`src/rtl/pes_sipo_pkg.sv`:
```
// Shared types and helpers for the pes_sipo receiver: FSM state encoding and counter sizing.
package pes_sipo_pkg;

   localparam int STATE_W = 2;

   typedef enum logic [STATE_W-1:0] {
      S_IDLE   = 2'd0,
      S_DATA   = 2'd1,
      S_PARITY = 2'd2,
      S_STOP   = 2'd3
   } state_t;

   function automatic int clog2(input int n);
      int r;
      r = 0;
      for (int i = 0; i < 31; i++) begin
         if ((1 << i) < n) r = i + 1;
      end
      return r;
   endfunction

endpackage

```
`src/rtl/pes_sipo_hold.sv`:
```
// One-entry valid/ready holding register; a completed word that finds it full (and not
// draining this cycle) is dropped and reported with a one-cycle overrun pulse.
module pes_sipo_hold #(
   parameter int WIDTH = 4
) (
   input  logic             clk,
   input  logic             rst,
   input  logic             load,
   input  logic [WIDTH-1:0] din,
   input  logic             ready,
   output logic [WIDTH-1:0] dout,
   output logic             valid,
   output logic             overrun
);

   logic drain;

   assign drain = valid & ready;

   always_ff @(posedge clk) begin
      if (rst) begin
         dout    <= '0;
         valid   <= 1'b0;
         overrun <= 1'b0;
      end else begin
         overrun <= load & valid & ~ready;
         if (load && (!valid || ready)) begin
            dout  <= din;
            valid <= 1'b1;
         end else if (drain) begin
            valid <= 1'b0;
         end
      end
   end

endmodule

```
`src/rtl/pes_sipo_rx.sv`:
```
// MSB-first serial deframer: start bit, WIDTH data bits, optional even parity, stop bit.
// Define PARITY_CHECK_EN to add the parity bit between the data bits and the stop bit.
module pes_sipo_rx
   import pes_sipo_pkg::*;
#(
   parameter int   WIDTH    = 4,
   parameter logic IDLE_LVL = 1'b1
) (
   input  logic             clk,
   input  logic             rst,
   input  logic             bit_en,
   input  logic             serial_in,
   output logic [WIDTH-1:0] data_out,
   output logic             data_valid,
   input  logic             data_ready,
   output logic             frame_err,
   output logic             overrun,
   output logic             busy
);

   localparam int CNT_W = (clog2(WIDTH) < 1) ? 1 : clog2(WIDTH);

   state_t             state, state_nxt;
   logic [CNT_W-1:0]   cnt, cnt_nxt;
   logic [WIDTH-1:0]   shift, shift_nxt;
   logic               par_ok;
   logic               word_done;
   logic               stop_err;

`ifdef PARITY_CHECK_EN
   logic par_bit, par_nxt;

   // Even parity: data bits together with the parity bit must XOR to zero.
   assign par_ok = ~(^shift ^ par_bit);
`else
   assign par_ok = 1'b1;
`endif

   always_ff @(posedge clk) begin
      if (rst) begin
         state     <= S_IDLE;
         cnt       <= '0;
         shift     <= '0;
         frame_err <= 1'b0;
`ifdef PARITY_CHECK_EN
         par_bit   <= 1'b0;
`endif
      end else begin
         state     <= state_nxt;
         cnt       <= cnt_nxt;
         shift     <= shift_nxt;
         frame_err <= stop_err;
`ifdef PARITY_CHECK_EN
         par_bit   <= par_nxt;
`endif
      end
   end

   always_comb begin
      state_nxt = state;
      cnt_nxt   = cnt;
      shift_nxt = shift;
      word_done = 1'b0;
      stop_err  = 1'b0;
`ifdef PARITY_CHECK_EN
      par_nxt   = par_bit;
`endif
      if (bit_en) begin
         case (state)
            S_IDLE: begin
               if (serial_in == ~IDLE_LVL) begin
                  state_nxt = S_DATA;
                  cnt_nxt   = '0;
               end
            end
            S_DATA: begin
               shift_nxt = {shift[WIDTH-2:0], serial_in};
               cnt_nxt   = cnt + 1'b1;
               if (cnt == CNT_W'(WIDTH - 1)) begin
`ifdef PARITY_CHECK_EN
                  state_nxt = S_PARITY;
`else
                  state_nxt = S_STOP;
`endif
               end
            end
`ifdef PARITY_CHECK_EN
            S_PARITY: begin
               par_nxt   = serial_in;
               state_nxt = S_STOP;
            end
`endif
            S_STOP: begin
               // Back to IDLE either way so a start bit may follow immediately.
               if ((serial_in == IDLE_LVL) && par_ok) word_done = 1'b1;
               else                                   stop_err  = 1'b1;
               state_nxt = S_IDLE;
            end
            default: state_nxt = S_IDLE;
         endcase
      end
   end

   assign busy = (state != S_IDLE);

   pes_sipo_hold #(
      .WIDTH (WIDTH)
   ) u_hold (
      .clk     (clk),
      .rst     (rst),
      .load    (word_done),
      .din     (shift),
      .ready   (data_ready),
      .dout    (data_out),
      .valid   (data_valid),
      .overrun (overrun)
   );

endmodule

```
`config.mk`:
```
export PLATFORM = ihp-sg13g2
export DESIGN_NAME = pes_sipo_rx
export DESIGN_NICKNAME = d
export VERILOG_FILES = /design/src/rtl/pes_sipo_pkg.sv /design/src/rtl/pes_sipo_hold.sv /design/src/rtl/pes_sipo_rx.sv
export SDC_FILE = /design/constraint.sdc
export NUM_CORES = 1
export LEC_CHECK = 0
export BUFFER_PORTS_ARGS = -buffer_cell sg13g2_buf_4
export CAP_MARGIN = 20
export CELL_PAD_IN_SITES_DETAIL_PLACEMENT = 1
export CELL_PAD_IN_SITES_GLOBAL_PLACEMENT = 1
export CORE_AREA = 20 20 83 86
export CTS_CLUSTER_DIAMETER = 200
export DETAILED_ROUTE_END_ITERATION = 10
export DIE_AREA = 0 0 103 106
export GPL_ROUTABILITY_DRIVEN = 0
export GPL_TIMING_DRIVEN = 0
export MAX_ROUTING_LAYER = Metal4
export PLACE_DENSITY = 0.61
export SLEW_MARGIN = 20
export SYNTH_ARGS = -nofsm -noshare
export SYNTH_HDL_FRONTEND = slang
export SYNTH_SLANG_ARGS = --single-unit
```
`constraint.sdc`:
```
create_clock -name clk -period 1 [get_ports clk]
set_input_delay 0.05 -clock clk [delete_from_list [all_inputs] [get_ports clk]]
set_output_delay 0.05 -clock clk [all_outputs]
set_load 0.01 [all_outputs]
```
# --- Yosys cells after proc, flatten, opt, wreduce, memory -nomap -nowiden ---
# Index checks and enable logic that the tools add are counted.
totals:
  reg_bits: 15
  input_bits: 5
  out_inout_bits: 8
classes:
  n_addsub: 1
  eq_ne: 5
  muxes: 11
  bitwise_logic: 6
  reduce_logical: 11
op_table:
  columns: ["cell", "count"]
  rows:
  - ["2-bit case mux with 2 select lines", 2]
  - ["1-bit 2-to-1 mux", 6]
  - ["2-bit 2-to-1 mux", 3]
  - ["3-bit AND reduction", 2]
  - ["2-bit nonzero test", 3]
  - ["2-bit equality test (second input constant)", 2]
  - ["2-bit inequality test (second input constant)", 2]
  - ["1-bit bitwise AND", 3]
  - ["1-bit inverter", 3]
  - ["3-bit OR reduction", 1]
  - ["2-bit by 1-bit adder with 2-bit output (second input constant)", 1]
  - ["2-bit by 1-bit equality test with 1-bit output (second input constant)", 1]
  - ["2-bit zero test", 1]
  - ["2-bit AND reduction", 1]
  - ["1-bit logical AND", 1]
  - ["1-bit zero test", 1]
  - ["1-bit logical OR", 1]

# --- Longest topological paths before layout ---
# Gate-level depths: netlist of run 1.
logic_depth:
  ltp_word: 5
  depth_mapped: 4

# --- Modules after synthesis ---
# A second synthesis of run 1 with hierarchy kept.
unflattened:
  hier_cells: 70
  area_unflattened_um2: 1324.5
modules_own_cells:
  columns: ["mod", "n_inst", "cells_each", "area_each_um2", "seq_area_each_um2"]
  rows:
  - ["pes_sipo_rx", 1, 44, 809.2, 440.9]
  - ["pes_sipo_hold", 1, 26, 515.3, 293.9]

# --- Worst setup path before layout of run 1 ---
# Ideal clock, no wire load.
synth_timing:
  path_type: "reg-to-reg"
  from: "register state[1]"
  to: "register u_hold.dout[0]"
  t_arrival_ps: 713
  t_required_ps: 878
  slack_ps: 165
  stages_incl_launch_ff: 4
  period_less_slack_ps: 835
  path_cell_list: "dfrbpq_1 nand4_1 nor2b_2 mux2_1"
synth_via:
  elab_chain_cells: 4
synth_rtl:
  columns: ["item", "line_no", "source"]
  rows:
  - ["start: declaration", "pes_sipo_rx.sv:23", "state_t state, state_nxt;"]
  - ["start signal: assignment", "pes_sipo_rx.sv:49", "state <= state_nxt;"]
  - ["2-bit equality test", "pes_sipo_rx.sv:69", "case (state)"]
  - ["1-bit 2-to-1 mux", "pes_sipo_rx.sv:69", null]
  - ["1-bit 2-to-1 mux", "pes_sipo_rx.sv:68", "if (bit_en) begin"]
  - ["1-bit logical AND", "pes_sipo_hold.sv:27", "if (load && (!valid || ready)) begin"]
  - ["end signal: assignment", "pes_sipo_hold.sv:28", "dout <= din;"]
  - ["end: declaration", "pes_sipo_hold.sv:11", "output logic [WIDTH-1:0] dout,"]
# No other way between the ends.
# A chain may end at the register's enable or synchronous reset.

# --- Worst setup path after layout of run 1 ---
layout_timing:
  from: "input serial_in"
  to: "register u_hold.dout[1]"
layout_via:
  elab_chain_cells: 4
layout_rtl:
  columns: ["item", "line_no", "source"]
  rows:
  - ["start: declaration", "pes_sipo_rx.sv:12", "input logic serial_in,"]
  - ["1-bit 2-to-1 mux", "pes_sipo_rx.sv:95", "if ((serial_in == IDLE_LVL) && par_ok) word_done = 1'b1;"]
  - ["1-bit 2-to-1 mux", "pes_sipo_rx.sv:69", null]
  - ["1-bit 2-to-1 mux", "pes_sipo_rx.sv:68", null]
  - ["1-bit logical AND", "pes_sipo_hold.sv:27", null]
# No other way between the ends.

==> impl_metrics.py, run 1 <==
metrics = {
    "status": {
        "status": "finished clean",
    },
    "run": {
        "maxCapViolCount": 0,
    },
    "clock_tree": {
        "cts_tree": "done",
        "cts.path.max_buffers": 2,
        "cts_root_buf": "buf_2",
        "clk_pin_slew_ps": 50,
        "cts_made_buffers": 5,
        "clk_latency_ps": 180,
        "cts_sinks": 15,
        "htreeDepth": 2,
    },
    "routing": {
        "drc": 0,
        "drt-wirelength-per-cell_um": 21.2,
        "routed_wl_um": 2290,
        "drt_pass1_iterations": 3,
        "drt_iter0_drc": 45,
        "vias": 548,
        "antenna_left": 0,
        "viasPerCell": 5.07,
    },
    "cells_and_area": {
        "area_delta_synth_final_pct": 29.5,
        "drive_above_1_share_pct": 17.6,
        "num-fill-cells": 263,
        "regArea_um2": 735,
        "layout_common_cells": "dfrbpq_1, tiehi, nor2b_1",
        "antenna_cells": 0,
        "nNetsFinal": 114,
        "multi_input_area_um2": 508,
    },
    "floorplanning": {
        "die_h_um": 106,
        "coreArea_um2": 3770,
        "initial_core_util_pct": 33.8,
        "io_pins": 13,
        "rows": 16,
        "die_w_um": 103,
        "tap_cells": 0,
        "dieArea_um2": 10900,
    },
    "synth": {
        "synth_xor_area_share_pct": 0,
        "synth_mux_area_share_pct": 5.68,
        "synth_comb_area_leader": "simple AND/OR/NAND/NOR gates",
        "seq_area_frac_synth_pct": 57.5,
        "synth_area_per_cell_um2": 18.0,
        "ys.flop_type": "dfrbpq_1",
        "synthesis.area_um2": 1280,
        "yosys_warnings": 1,
        "synthCells": 71,
        "ys_ff_latch": 15,
        "synth_compound_area_share_pct": 8.95,
        "synth.distinct_cells": 17,
        "synth-simple-area-share_pct": 25.1,
    },
    "setup_path": {
        "cp_max_fo": 5,
        "r2r_end": "u_hold.dout[1]$_SDFFE_PP0P_",
        "crit_path_start_kind": "input port",
        "ff2ff_setup_slack_ps": 80,
        "r2r_start": "state[1]$_SDFFE_PP0P_",
        "worstPathArrival_ps": 1030,
        "r2r_cells": 4,
        "crit_type": "input port to register",
        "cp-end-kind": "register",
        "required_ps": 1070,
    },
    "sta": {
        "maxSlewViolCount": 0,
        "fmax_ghz": 1.05,
        "relSlewSlack_pct": 89.8,
        "finalHoldViolCount": 0,
        "final.setup.tns_ps": 0,
        "hold_slack_ps": 55.2,
        "drv_fanout": 0,
        "fin_skew_ps": 1.72,
        "post-route-period-util_pct": 95.5,
        "finalSetupViolations": 0,
        "rsz0062_at_grt": "false",
        "min_period_ps": 955,
        "tightest_slew_ps": 255,
    },
    "global_route": {
        "gr-total-overflow": 0,
        "grt_pass1_vias": 592,
        "metal4_usage_pct": 0,
        "gr-max-usage-layer": "Metal2",
        "antenna_found_initial": 0,
        "grt_max_degree": 9,
        "grtUsageTotal_pct": 4.37,
        "gr-usage-metal2_pct": 8.37,
        "grt_pass1_wl_um": 3480,
        "grtUsagemetal3_pct": 4.64,
    },
    "min_path": {
        "worstHoldStart": "bit_en",
        "min_path_cells": 3,
        "hold_end": "frame_err$_SDFF_PP0_",
        "worstHoldPathType": "input port to register",
    },
    "placement": {
        "port_buffers": 11,
        "hpwl_um": 1650,
    },
    "pwr": {
        "finalPower_mw": 1.12,
        "worst_ir_drop_vdd_uv": 2410,
        "power_density_nw_per_um2": 676,
        "p_leak_nw": 130,
    },
}
## cells in the mapped netlist, drive strengths merged (2+ instances only)
| cell type | instances | share of area [%] |
|---|---|---|
| a21oi | 8 | 5.7 |
| nand4 | 2 | 1.7 |
| buf | 3 | 1.7 |
| nor2b | 14 | 10 |
| nand3 | 5 | 3.6 |
| nor3 | 2 | 1.4 |
| dfrbpq | 15 | 58 |
| nand2b | 5 | 3.6 |
| or2 | 2 | 1.4 |
| o21ai | 3 | 2.1 |
| nand2 | 4 | 2.3 |
| mux2 | 4 | 5.7 |
## sequential cells by signal (all words and copies together), names as in the netlist
register / cells
u_hold.dout: 4
u_hold.overrun: 1
shift: 4
state: 2
frame_err: 1
cnt: 2
u_hold.valid: 1
## report_power, final
part / internal, mW / total [mW] / switching, mW
Sequential: 0.816 / 0.819 / 0.00318
Clock: 0.102 / 0.240 / 0.138
Combinational: 0.0266 / 0.0601 / 0.0335
Total: 0.944 / 1.12 / 0.175
## metal layers
layer | wire length, um | vias to the layer above
Metal5 | 0 | -
Metal4 | 5 | 0
Metal3 | 943 | 2
Metal2 | 1340 | 235
Metal1 | - | 311
## timing repair
| action | in CTS | in global routing |
|---|---|---|
| resized for setup | 0 | 1 |
| setup endpoints to repair | 0 | 5 |
| hold endpoints to repair | 0 | 3 |
| hold buffers | 0 | 2 |
| setup buffers | 0 | 1 |
## how the worst max path moves through the flow
| stage | cells past startpoint | slack, ps | startpoint | to |
|---|---|---|---|---|
| floorplan | 3 | 170 | state[1]$_SDFFE_PP0P_ | u_hold.dout[0]$_SDFFE_PP0P_ |
| global placement | 3 | 30 | state[1]$_SDFFE_PP0P_ | u_hold.dout[3]$_SDFFE_PP0P_ |
| detailed placement | 3 | 20 | state[1]$_SDFFE_PP0P_ | u_hold.dout[2]$_SDFFE_PP0P_ |
| CTS | 3 | 6 | state[1]$_SDFFE_PP0P_ | u_hold.dout[2]$_SDFFE_PP0P_ |
| global route | 4 | 20 | state[1]$_SDFFE_PP0P_ | u_hold.dout[2]$_SDFFE_PP0P_ |
| finish | 6 | 50 | serial_in | u_hold.dout[1]$_SDFFE_PP0P_ |
## cells by family after synthesis
group                  Yosys count
AOI/OAI and AO/OA               12
buffers and inverters            4
and+or+nand+nor                 35
muxes                            4
other                            1
DFF                             15
## area by class of cell
| type | count | area share [%] |
|---|---|---|
| flip-flops and latches | 15 | 44.4 |
| multi-input cells | 51 | 30.7 |
| repair buffers | 17 | 13.6 |
| tie cells | 15 | 6.58 |
| clock buffers | 5 | 2.74 |
| plain buffers | 3 | 1.32 |
| clock inverters | 1 | 0.329 |
| inverters | 1 | 0.329 |
## worst max-delay path, cell delays in order
cell           delay [ps]
dlygate4sd3_1         350
buf_4                 100
nand4_1               110
buf_2                 120
nor2b_2               120
mux2_1                180
## through the flow
| step | cell area (um^2) | setup WS, ps | utilization (%) | instances |
|---|---|---|---|---|
| 2_1_floorplan | 1380 | 165 | - | 85 |
| 3_3_place_gp | 1540 | 28.9 | 40.8 | 96 |
| 5_1_grt | 1650 | 16.9 | 43.8 | 108 |
| 3_5_place_dp | 1560 | 21.4 | 41.3 | 99 |
| 6_report | 1650 | 45.1 | 43.8 | 108 |
| 4_1_cts | 1610 | 6.37 | 42.7 | 105 |
No activity file was read; power rests on OpenSTA's default activity.
==> run 2: changes to the inputs <==
CTS_BUF_LIST = sg13g2_buf_4 sg13g2_buf_8   (was default)
PLACE_DENSITY = default   (was 0.61)
PLACE_DENSITY_LB_ADDON = 0.1   (was default)
==> run 2 against run 1 <==
Compared with the run above:
- register-to-register slack about the same
- total power up 8.0%
- wire length down 0.22%
- global-route usage up 0.41 points
- flip-flop and latch count unchanged
- setup slack better by 45 ps
- highest routed layer is now Metal3
- worst hold slack worse by 45 ps
- largest cell class unchanged
==> impl_metrics.py, run 2 (same netlist as run 1, synthesis figures left out) <==
metrics = {
    "setup_path": {
        "path_delay_family": "flip-flops",
        "crit_path_start_kind": "register",
        "crit_slowest_cell": "dfrbpq_1",
        "max_stage_delay_ps": 260,
        "crit_type": "register to register",
        "cp_max_fo": 8,
        "ff2ff_setup_slack_ps": 90,
        "worstPathCellList": "nand4_1 -> buf_2 -> nor2b_2 -> mux2_1",
        "cp-end-kind": "register",
        "crit_buf_inv": 1,
        "r2r_start": "state[1]$_SDFFE_PP0P_",
        "r2r_end": "u_hold.dout[3]$_SDFFE_PP0P_",
        "worstPathArrival_ps": 980,
        "r2r_cells": 4,
        "required_ps": 1070,
    },
    "pwr": {
        "p_leak_nw": 129,
        "p_sw_uw": 181,
        "seqPwrFrac_pct": 68.1,
        "worst_ir_drop_vdd_uv": 2460,
        "p_sw_share_pct": 15.0,
        "clockPowerShare_pct": 27.4,
        "power.internal_mw": 1.03,
        "power_density_nw_per_um2": 733,
        "power.share.combinational_pct": 4.6,
    },
    "cells_and_area": {
        "drive_above_1_share_pct": 17.0,
        "top_regs": "shift: 4 flops, u_hold.dout: 4 flops",
        "nNetsFinal": 112,
        "area_delta_synth_final_pct": 29.0,
        "layout_common_cells": "buf_4, dfrbpq_1, tiehi",
        "final_common_cell": "buf_4",
        "antenna_cells": 0,
        "final_area_um2": 1650,
        "num-fill-cells": 276,
    },
    "global_route": {
        "grtUsageTotal_pct": 4.78,
        "grt_pass1_wl_um": 3780,
        "grt_max_degree": 9,
        "antenna_found_initial": 0,
        "gr-total-overflow": 0,
        "grt_pass1_vias": 605,
    },
    "sta": {
        "post-route-period-util_pct": 91.0,
        "maxSlewViolCount": 0,
        "finalHoldViolCount": 0,
        "rsz0062_at_grt": "false",
        "relSlewSlack_pct": 91.1,
        "tightest_slew_ps": 223,
        "fin_skew_ps": 3.49,
        "min_period_ps": 910,
        "drv_fanout": 0,
        "finalSetupViolations": 0,
        "fmax_ghz": 1.10,
        "final.setup.tns_ps": 0,
    },
    "floorplanning": {
        "dieArea_um2": 10900,
        "io_pins": 13,
        "tap_cells": 0,
        "die_w_um": 103,
        "rows": 16,
        "die_h_um": 106,
        "initial_core_util_pct": 33.8,
        "coreArea_um2": 3770,
    },
    "clock_tree": {
        "cts.path.max_buffers": 2,
        "cts_made_buffers": 5,
        "cts_root_buf": "buf_4",
        "clk_pin_slew_ps": 40,
        "clk_latency_ps": 180,
        "cts_sinks": 15,
        "htreeDepth": 2,
        "cts_tree": "done",
        "post_cts_resized": 0,
    },
    "routing": {
        "drt-wirelength-per-cell_um": 21.5,
        "drc": 0,
        "drt_pass1_iterations": 3,
        "drt_iter0_drc": 12,
        "vias": 539,
        "viasPerCell": 5.08,
        "antenna_left": 0,
        "routed_wl_um": 2280,
    },
    "run": {
        "maxCapViolCount": 0,
    },
    "min_path": {
        "worstHoldPathType": "input port to register",
        "min_path_cells": 2,
        "hold_end": "shift[3]$_SDFFE_PP0P_",
        "worstHoldStart": "rst",
    },
    "placement": {
        "port_buffers": 11,
        "hpwl_um": 1750,
        "placed_area_um2": 1560,
    },
    "status": {
        "status": "finished clean",
    },
}
run 2: power groups by stage:
stage	Sequential, mW	Combinational, mW	Clock (mW)
final	0.822	0.0550	0.331
after CTS	0.822	0.0547	0.344
after detailed placement	0.831	0.0544	0
after global placement	0.830	0.0508	0
after floorplan	0.830	0.0312	0
after global routing	0.822	0.0613	0.369
run 2: worst register-to-register path, stage by stage (launching register included):
cell      delay, ps
dfrbpq_1        260
nand4_1         110
buf_2           120
nor2b_2         120
mux2_1          190
run 2: cell type report:
class	count	area, um^2	share of cell area [%]
inverter	1	5.44	0.330
clock buffer	5	72.6	4.41
multi-input combinational	51	508	30.8
buffer	3	21.8	1.32
clock inverter	1	5.44	0.330
tie	15	109	6.61
sequential	15	735	44.6
timing repair buffer	15	191	11.6
run 2: repair_timing:
| action | CTS | global route |
|---|---|---|
| setup buffers | 0 | 1 |
| hold buffers | 0 | 0 |
| setup endpoints to repair | 0 | 4 |
run 2: per-stage QoR:
| stage | utilization [%] | setup WS (ps) | hold WS [ps] | instances | total power, mW |
|---|---|---|---|---|---|
| finish | 43.7 | 89.7 | 10.3 | 106 | 1.21 |
| global route | 43.7 | 14.2 | 10.3 | 106 | 1.25 |
| CTS | 43.4 | 8.19 | 11.7 | 105 | 1.22 |
| detailed placement | 41.3 | 24.4 | 207 | 99 | 0.885 |
| global placement | 40.8 | 37.9 | 210 | 96 | 0.881 |
| floorplan | - | 165 | 109 | 85 | 0.861 |
run 2: routing by layer:
layer	up-vias	track usage (%)	wire length, um	share of wire, %
Metal1	310	-	-	-
Metal2	229	9.70	1330	58
Metal3	0	4.67	951	42
Metal4	0	0	0	0
Metal5	-	-	0	0
run 2: how the worst max path moves through the flow:
stage	start	to	slack, ps	cells after the start
2_1_floorplan	state[1]$_SDFFE_PP0P_	u_hold.dout[0]$_SDFFE_PP0P_	170	3
3_5_place_dp	state[1]$_SDFFE_PP0P_	u_hold.dout[3]$_SDFFE_PP0P_	20	3
6_report	state[1]$_SDFFE_PP0P_	u_hold.dout[3]$_SDFFE_PP0P_	90	4
3_3_place_gp	state[1]$_SDFFE_PP0P_	u_hold.dout[3]$_SDFFE_PP0P_	40	3
4_1_cts	state[1]$_SDFFE_PP0P_	u_hold.dout[3]$_SDFFE_PP0P_	8	3
5_1_grt	state[1]$_SDFFE_PP0P_	u_hold.dout[3]$_SDFFE_PP0P_	10	4
==> run 3: changes to the inputs <==
BUFFER_PORTS_ARGS = -buffer_cell sg13g2_buf_2   (was -buffer_cell sg13g2_buf_4)
CTS_CLUSTER_SIZE = 4   (was default)
==> run 3 against run 2 <==
Compared with the run above:
- count of clock-buffer cells in the layout unchanged
- total power decreased by 0.75%
- clock power decreased by 2%
- die area unchanged
- via count decreased by 1.9%
- flip-flop and latch count unchanged
- fmax increased by 2.1%
- sequential power about the same
- critical path depth unchanged
==> impl_metrics.py, run 3 (same netlist as run 1, synthesis figures left out) <==
metrics = {
    "clock_tree": {
        "cts_root_buf": "buf_4",
        "cts_sinks": 15,
        "clk_latency_ps": 180,
        "htreeDepth": 2,
        "cts_made_buffers": 5,
        "clk_pin_slew_ps": 30,
        "cts_tree": "done",
        "cts.path.max_buffers": 2,
    },
    "setup_path": {
        "crit_path_start_kind": "register",
        "crit_type": "register to output pin",
        "cp_max_fo": 8,
        "cp-end-kind": "output pin",
        "required_ps": 950,
        "worstPathArrival_ps": 840,
    },
    "routing": {
        "drc": 0,
        "viasPerCell": 4.94,
        "wl_metal4_um": 0,
        "wl_metal2_um": 1170,
        "drt_pass1_iterations": 3,
        "drt-wirelength-per-cell_um": 19.6,
        "routed_wl_um": 2100,
        "drt_iter0_drc": 27,
        "vias": 529,
        "route.metal3.wl_um": 925,
        "highest_layer": "Metal3",
        "antenna_left": 0,
    },
    "placement": {
        "port_buffers": 11,
        "place_inst": 99,
        "placed_area_um2": 1500,
        "place_ws_ps": 28.2,
        "hpwl_um": 1640,
    },
    "status": {
        "status": "finished clean",
    },
    "sta": {
        "worst_slack_ps": 109,
        "rsz0062_at_grt": "false",
        "finalHoldViolCount": 0,
        "maxSlewViolCount": 0,
        "finalSetupViolations": 0,
        "fin_skew_ps": 2.15,
        "hold_slack_ps": 28.1,
        "min_period_ps": 891,
        "tightest_slew_ps": 226,
        "final.setup.tns_ps": 0,
        "post-route-period-util_pct": 89.1,
        "drv_fanout": 0,
        "fmax_ghz": 1.12,
        "relSlewSlack_pct": 91.0,
    },
    "cells_and_area": {
        "nNetsFinal": 113,
        "final_area_um2": 1600,
        "area_delta_synth_final_pct": 25.6,
        "layout_common_cells": "dfrbpq_1, tiehi, nor2b_1",
        "top_regs": "shift: 4 flops, u_hold.dout: 4 flops",
        "post-route-util_pct": 42.5,
        "fin_cells": 107,
        "antenna_cells": 0,
        "drive_above_1_share_pct": 16.8,
    },
    "pwr": {
        "finalPower_mw": 1.20,
        "power_density_nw_per_um2": 747,
        "p_leak_nw": 131,
        "worst_ir_drop_vdd_uv": 3520,
    },
    "global_route": {
        "grt_pass1_wl_um": 3480,
        "grt_pass1_vias": 585,
        "gr-total-overflow": 0,
        "grt_max_degree": 9,
        "antenna_found_initial": 0,
        "grtUsageTotal_pct": 4.37,
    },
    "floorplanning": {
        "coreArea_um2": 3770,
        "die_w_um": 103,
        "io_pins": 13,
        "die_h_um": 106,
        "dieArea_um2": 10900,
        "initial_core_util_pct": 33.8,
        "rows": 16,
        "tap_cells": 0,
    },
    "run": {
        "maxCapViolCount": 0,
    },
    "min_path": {
        "worstHoldPathType": "input port to register",
    },
}
==> run 3: worst max-delay path, stage by stage, from the launching register on <==
cell	delay (ps)
dfrbpq_1	200
buf_1	100
buf_1	170
or2_1	120
buf_2	80
==> run 3: area by class of cell <==
class                   count  area, um^2
multi-input cells          51         508
repair buffers             16         147
fillers                   277        2170
clock buffers               5        72.6
plain buffers               3        21.8
tie cells                  15         109
clock inverters             1        5.44
flip-flops and latches     15         735
inverters                   1        5.44
==> run 3: layer usage <==
metal | vias to the layer above | track usage, %
Metal5 | - | -
Metal3 | 0 | 5.20
Metal4 | 0 | 0
Metal1 | 312 | -
Metal2 | 217 | 7.59
==> run 3: worst paths after layout <==
path / endpoint / slack, ps / from / cells past startpoint
max: busy / 110 / state[0]$_SDFFE_PP0P_ / 4
min: frame_err$_SDFF_PP0_ / 30 / serial_in / 2
max reg2reg: u_hold.dout[3]$_SDFFE_PP0P_ / 120 / state[1]$_SDFFE_PP0P_ / 4
min reg2reg: shift[3]$_SDFFE_PP0P_ / 290 / shift[3]$_SDFFE_PP0P_ / 2
==> run 3: power by group <==
part	switching, mW	internal, mW	total (mW)
Combinational	0.0316	0.0203	0.0519
Sequential	0.00328	0.819	0.822
Clock	0.139	0.186	0.325
Total	0.174	1.02	1.20
==> run 3: what timing repair did <==
action / 4_1_cts / 5_1_grt
endpoints found under the hold margin: 0 / 1
resized for setup: 0 / 0
endpoints found under the setup margin: 0 / 4
hold buffers: 0 / 1
setup buffers: 0 / 1
